**config.mk**
```make
export PLATFORM = asap7
export DESIGN_NAME = prog_sequencer
export DESIGN_NICKNAME = d
export VERILOG_FILES = /design/src/rtl/prog_sequencer.sv
export SDC_FILE = /design/constraint.sdc
export NUM_CORES = 1
export LEC_CHECK = 0
export BUFFER_PORTS_ARGS = -buffer_cell BUFx2_ASAP7_75t_R
export CORE_MARGIN = 1
export CORE_UTILIZATION = 59
export CORNER = TC
export DETAILED_ROUTE_END_ITERATION = 8
export PLACE_DENSITY = 0.81
export SETUP_SLACK_MARGIN = 40.0
export SYNTH_ARGS = -nofsm -noshare
export SYNTH_HDL_FRONTEND = slang
export SYNTH_SLANG_ARGS = --single-unit
```
**constraint.sdc**
```tcl
# times in ps, capacitances in fF
create_clock -name Clk -period 425 [get_ports Clk]
set_clock_uncertainty 10 [all_clocks]
set_input_delay 0 -clock Clk [delete_from_list [all_inputs] [get_ports Clk]]
set_output_delay 0 -clock Clk [all_outputs]
set_load 0.5 [all_outputs]
```
**src/rtl/prog_sequencer.sv**
```systemverilog
// prog_sequencer: program counter sequencer with LIFO return stack.
// Ports: Clk, Rst (sync, active-high), Cen step enable, Op/Target/Cond
//   operation inputs; PCOut registered PC; StackEmpty/StackFull
//   decoded from the stack pointer; Err sticky overflow/underflow.
// Option: define PROG_SEQ_RELBRANCH_EN for PC-relative BRANCH targets;
//   default build uses absolute BRANCH targets.
module prog_sequencer #(
    parameter int WIDTH     = 8,
    parameter int DEPTH     = 4,
    parameter int RESET_VEC = 0
) (
    input  logic             Clk,
    input  logic             Rst,
    input  logic             Cen,
    input  logic [2:0]       Op,
    input  logic [WIDTH-1:0] Target,
    input  logic             Cond,
    output logic [WIDTH-1:0] PCOut,
    output logic             StackEmpty,
    output logic             StackFull,
    output logic             Err
);

    localparam int SPW = $clog2(DEPTH + 1);
    localparam int IW  = (DEPTH > 1) ? $clog2(DEPTH) : 1;

    localparam logic [SPW-1:0]   SP_FULL = SPW'(DEPTH);
    localparam logic [WIDTH-1:0] PC_RST  = WIDTH'(RESET_VEC);

    typedef enum logic [2:0] {
        OP_NEXT   = 3'b000,
        OP_JUMP   = 3'b001,
        OP_BRANCH = 3'b010,
        OP_CALL   = 3'b011,
        OP_RET    = 3'b100
    } op_e;

    logic [WIDTH-1:0] pc_q, pc_d;
    logic [SPW-1:0]   sp_q, sp_d;
    logic             err_q, err_d;
    logic [WIDTH-1:0] stk_q [DEPTH];

    logic             push;
    logic [WIDTH-1:0] pc_inc;
    logic [WIDTH-1:0] br_dest;
    logic [SPW-1:0]   sp_m1;
    logic [IW-1:0]    wr_idx;
    logic [IW-1:0]    rd_idx;
    logic             empty;
    logic             full;

    assign empty  = (sp_q == '0);
    assign full   = (sp_q == SP_FULL);
    assign pc_inc = pc_q + 1'b1;
    assign sp_m1  = sp_q - 1'b1;

    // Push writes at sp, pop reads sp-1; both are only used when the
    // pointer is in range, so the truncation to IW bits is exact.
    assign wr_idx = sp_q[IW-1:0];
    assign rd_idx = sp_m1[IW-1:0];

`ifdef PROG_SEQ_RELBRANCH_EN
    // Target is already WIDTH bits, so sign extension to WIDTH is the
    // identity and two's complement add gives the mod 2^WIDTH result.
    assign br_dest = pc_q + Target;
`else
    assign br_dest = Target;
`endif

    always_comb begin
        pc_d  = pc_q;
        sp_d  = sp_q;
        err_d = err_q;
        push  = 1'b0;
        if (Cen) begin
            unique case (Op)
                OP_NEXT: begin
                    pc_d = pc_inc;
                end
                OP_JUMP: begin
                    pc_d = Target;
                end
                OP_BRANCH: begin
                    pc_d = Cond ? br_dest : pc_inc;
                end
                OP_CALL: begin
                    if (full) begin
                        pc_d  = pc_inc;
                        err_d = 1'b1;
                    end else begin
                        push = 1'b1;
                        pc_d = Target;
                        sp_d = sp_q + 1'b1;
                    end
                end
                OP_RET: begin
                    if (empty) begin
                        pc_d  = pc_inc;
                        err_d = 1'b1;
                    end else begin
                        pc_d = stk_q[rd_idx];
                        sp_d = sp_m1;
                    end
                end
                default: begin
                    // NOP-stall: hold everything
                end
            endcase
        end
    end

    always_ff @(posedge Clk) begin
        if (Rst) begin
            pc_q  <= PC_RST;
            sp_q  <= '0;
            err_q <= 1'b0;
        end else begin
            pc_q  <= pc_d;
            sp_q  <= sp_d;
            err_q <= err_d;
        end
    end

    // Stack storage needs no reset: entries at or above sp are never
    // observed, and reset clears sp.
    always_ff @(posedge Clk) begin
        if (!Rst && push) begin
            stk_q[wr_idx] <= pc_inc;
        end
    end

    assign PCOut      = pc_q;
    assign StackEmpty = empty;
    assign StackFull  = full;
    assign Err        = err_q;

endmodule

```
After elaboration in Yosys (flattened, before gate mapping). Memories as Yosys holds them, arrays and structs flattened. Cells that the tools add are included.

Register bits: 12. Bits in writable memories: 32. Logic and storage cells: 40. Memories kept: 1. Output and inout port bits: 11. Input bits: 15.

Multiplexer cells: 15. Equality and inequality tests: 9. Add/subtract/negate cells: 3. Reductions and logical operators: 9.

Memories: stk_q (words 4, width 8, read ports 1, clocked after memory_dff 0, write ports 1, line 41) `logic [WIDTH-1:0] stk_q [DEPTH];`.

Operators by type and width (count): $pmux 8 s5 (1); $mux 8 (3); $add 8x1->8 const B (1); $ne 2x2->1 const B (4); $reduce_and 4->1 (2); $mux 1 (7); $eq 3x2->1 const B (2); $eq 3x3->1 const B (2); $logic_not 3->1 (2); $mux 3 (2); $pmux 3 s2 (1); $reduce_bool 5->1 (1); $add 3x1->3 const B (1); $eq 3x1->1 const B (1); $sub 3x1->3 const B (1); $pmux 1 s2 (1); $reduce_and 2->1 (1); $reduce_bool 2->1 (1); $logic_and 1x1->1 (1); $logic_not 1->1 (1).

Longest topological paths before layout.
Depth after elaboration: 7. Gate-level depth with buffers: 10. Depth with buffers taken out: 7.

Worst setup path before layout. OpenSTA, ideal clock, no wires.

Kind: register -> register. From: reg sp_q[1]. To: mem stk_q[3][6]. Required time: 397.5 ps. Buffers on the path: 2. Setup time: 17.5 ps. Arrival: 297.2 ps. Cell stages (with the launch flop): 10. Period minus slack after synthesis: 324.7 ps. Setup slack: 100.3 ps. Path through: DFFHQNx1 NAND2x2 OR2x6 INVx4 OR5x1 OR3x1 BUFx6f BUFx12f NAND2x1 OA21x2.

Longest elaborated chain between the ends: 7.

RTL lines: start: declaration (line 39) `logic [SPW-1:0] sp_q, sp_d;`; start signal: assignment (line 119) `sp_q <= sp_d;`; $eq 3x3->1 (line 53) `assign full = (sp_q == SP_FULL);`; via StackFull (line 20) `output logic StackFull,`; $mux 1 (line 87) `if (full) begin`; $mux 1 (line 76) `unique case (Op)`; $mux 1 (line 75) `if (Cen) begin`; $logic_and 1x1->1 (line 127) `if (!Rst && push) begin`; $mux 1 (line 127); $mux 1 (not written as such) (line 128) `stk_q[wr_idx] <= pc_inc;`; end: declaration (line 41).

The timed path passes the listed nets, and every way through them passes these cells.

Worst setup path after layout.
From: reg sp_q[1]. To: mem stk_q[3][0].

Longest elaborated chain between the ends: 7.

RTL lines (line): $eq 3x3->1 (53); $mux 1 (87); $mux 1 (76); $mux 1 (75); $logic_and 1x1->1 (127); $mux 1 (127); $mux 1 (not written as such) (128).

Parallel ways exist; a longest one is shown, timed or not.

==> reports/metrics.yaml <==
worst_setup_path:
  cp.buffers_inverters: 1
  crit_required_ps: 456
  cp_data_arrival_time_ps: 379
  critical_path_class: "register to register"
  critPathLaunchType: "register"
  end_kind: "register"
  crit_path_cell_trace: "NAND2x2, OR2x6, INVx4, OR5x1, OR3x1, NAND2x1, OA21x2"
  crit_slowest_cell: "OR3x1"
  cp_slowest_stage_delay_ps: 81
  cp_top_family: "simple AND/OR/NAND/NOR gates"
  critical_path.max_fanout: 16
synthesis:
  synth_area_leaders: "DFFHQNx1 36%, NAND2x1 9.0%, OA21x2 8.5%, OA211x2 5.5%, AO21x1 4.1%"
  yosysMostFrequentCell: "DFFHQNx1"
  synth_area_per_cell_sq_um: 0.130
  synthCells: 278
  synth_fp_nets: 293
  ys.warnings.count: 1
  synth_cell_types: 30
  ys_top_cells_by_count: "44 x DFFHQNx1, 37 x NAND2x1, 30 x INVx1, 30 x OA21x2"
  yosysTopAreaCell: "DFFHQNx1"
  synth_flop_cell: "DFFHQNx1"
  synthArstFlopShare_pct: 0
  seq_area_frac_synth_pct: 35.5
  syn_area_sq_um: 36.1
  yosysTopAreaCellShare_pct: 35.5
  ys_seq_elements: 44
pwr:
  leakage_nw: 37.7
  p_per_area_mw_per_mm2: 6720
  finalPower_mw: 0.270
  ir_worst_vdd_uv: 1740
cells_and_area:
  area_growth_pct: 11.1
  drive_gt1_share_pct: 43.5
  finalNetCount: 337
  utilization_pct: 68.3
  regArea_sq_um: 12.8
  multiInputGateArea_sq_um: 19.6
  fill_cells: 303
  layoutNonFillerInstCount: 378
  diodes: 0
route:
  drt_iter0_markers: 6
  vias: 2571
  routed_wirelength_microns: 665
  antenna_left: 0
  remaining_drc_errors: 0
  post_drt_wl_per_cell_microns: 1.76
  first_pass_iters: 2
  vias_per_cell: 6.80
placed_design:
  dp_cells: 343
  dp_hpwl_microns: 459
  place_congestion: 0.531
  port_buffers: 25
  place_ws_ps: 83.3
sta:
  rsz0062_at_grt: "false"
  hold_violations: 0
  layout_min_cycle_time_ps: 347
  fin_crit_sh_pct: 81.8
  final.setup.worst_slack_ps: 77.5
  slew_viol_final: 0
  fin_tns_setup_ps: 0
  relSlewSlack_pct: 55.9
  finalSetupViolations: 0
  worst_slew_pin_slew_ps: 141
  max_freq_mhz: 2880
clocking:
  cts_tree: "built"
  numCtsBuffers: 5
  h-tree-depth: 2
  clock_sinks: 44
  path_clk_slew_ps: 37
  clk_path_buf_depth: 2
  clk_latency_ps: 54
  cts_root_buf: "BUFx2"
floorplan:
  fp-row-count: 28
  die-area_sq_um: 96.5
  ios: 26
  die-height_microns: 9.83
  core-area_sq_um: 58.8
  die_w_microns: 9.83
  start_util_pct: 61.5
global_routing:
  grt_pass1_wl_mm: 1.08
  grt_max_degree: 33
  grt.overflow.total: 0
  gr-usage-all-layers_pct: 8.56
  grt_pass1_vias: 2292
hold_path:
  hp-class: "primary input to register"
run:
  drv_cap: 0
run_status:
  status: "completed"
[path summary, 6_finish.rpt]
kind | from | endpoint | slack, ps | cells after the start
hold reg to reg | stk_q[0][6]$_DFFE_PP_ | stk_q[0][6]$_DFFE_PP_ | 54 | 2
hold / removal | Op[2] | sp_q[0]$_SDFFE_PP0P_ | 6 | 4
setup / recovery | sp_q[1]$_SDFFE_PP0P_ | stk_q[3][0]$_DFFE_PP_ | 78 | 7
setup reg to reg | sp_q[1]$_SDFFE_PP0P_ | stk_q[3][0]$_DFFE_PP_ | 78 | 7
[where the power goes]
part | internal, mW | switching (mW) | total (mW)
clock network | 0.0242 | 0.0370 | 0.0612
logic | 0.0331 | 0.0263 | 0.0595
registers | 0.140 | 0.00936 | 0.149
[worst reg2reg max path, stage by stage, from the launching register on]
cell and delay, ps:
DFFHQNx1 67, NAND2x2 28, OR2x6 30, INVx4 7, OR5x1 55, OR3x1 81
NAND2x1 31, OA21x2 25
[metrics by stage]
step	area, sq um	hold slack (ps)
floorplan	36.1	17.2
global placement	37.5	25.4
detailed placement	37.5	25.7
CTS	40.1	0.384
global route	40.2	3.50
finish	40.2	5.83
[state kept, by name (all words and copies together), names as in the netlist]
| register | cells |
|---|---|
| stk_q | 32 |
| PCOut | 8 |
| sp_q | 3 |
| Err | 1 |
[layout by cell type (no fill, tap or decap), types with 2 or more instances in the layout]
| cell | synthesis | routed |
|---|---|---|
| NAND2x1 | 37 | 37 |
| XNOR2x2 | 8 | 8 |
| NOR2x1 | 8 | 8 |
| AND2x2 | 6 | 6 |
| OAI21x1 | 12 | 12 |
| AOI22x1 | 5 | 5 |
| OR2x2 | 11 | 11 |
| BUFx2 | 9 | 59 |
| AOI21x1 | 2 | 2 |
| AO221x1 | 3 | 3 |
| DFFHQNx1 | 44 | 44 |
| AO21x1 | 17 | 17 |
| OR3x1 | 8 | 8 |
| BUFx3 | 0 | 2 |
| AND3x1 | 5 | 5 |
| OR5x1 | 3 | 3 |
| OA21x2 | 30 | 30 |
| INVx1 | 30 | 30 |
| OA211x2 | 17 | 17 |
| AOI211x1 | 6 | 6 |
[logic make-up after synthesis]
kind of cell    Yosys count  synth area share (%)
xor+xnor                  9                  4.00
simple gates             81                  20.5
flops                    44                  35.5
buf+inv                  50                  10.4
compound gates           94                  29.7
[layer usage]
metal | GRT usage (%) | routed length [microns]
M7 | 0 | 0
M6 | 0 | 0
M5 | 2.08 | 15
M4 | 2.62 | 66
M3 | 16.2 | 314
M2 | 20.9 | 268
[layout make-up]
cell class	instances	share of cell area [%]
inverters	32	3.63
repair buffers	55	10.1
multi-input cells	184	48.7
flip-flops and latches	44	32.0
well taps	56	4.07
clock buffers	7	1.60
[what timing repair did]
item | 4_1_cts | 5_1_grt
setup buffers | 0 | 0
hold endpoints to repair | 12 | 2
hold buffers | 27 | 1
resized for setup | 0 | 0
No activity file was read; power rests on OpenSTA's default activity.
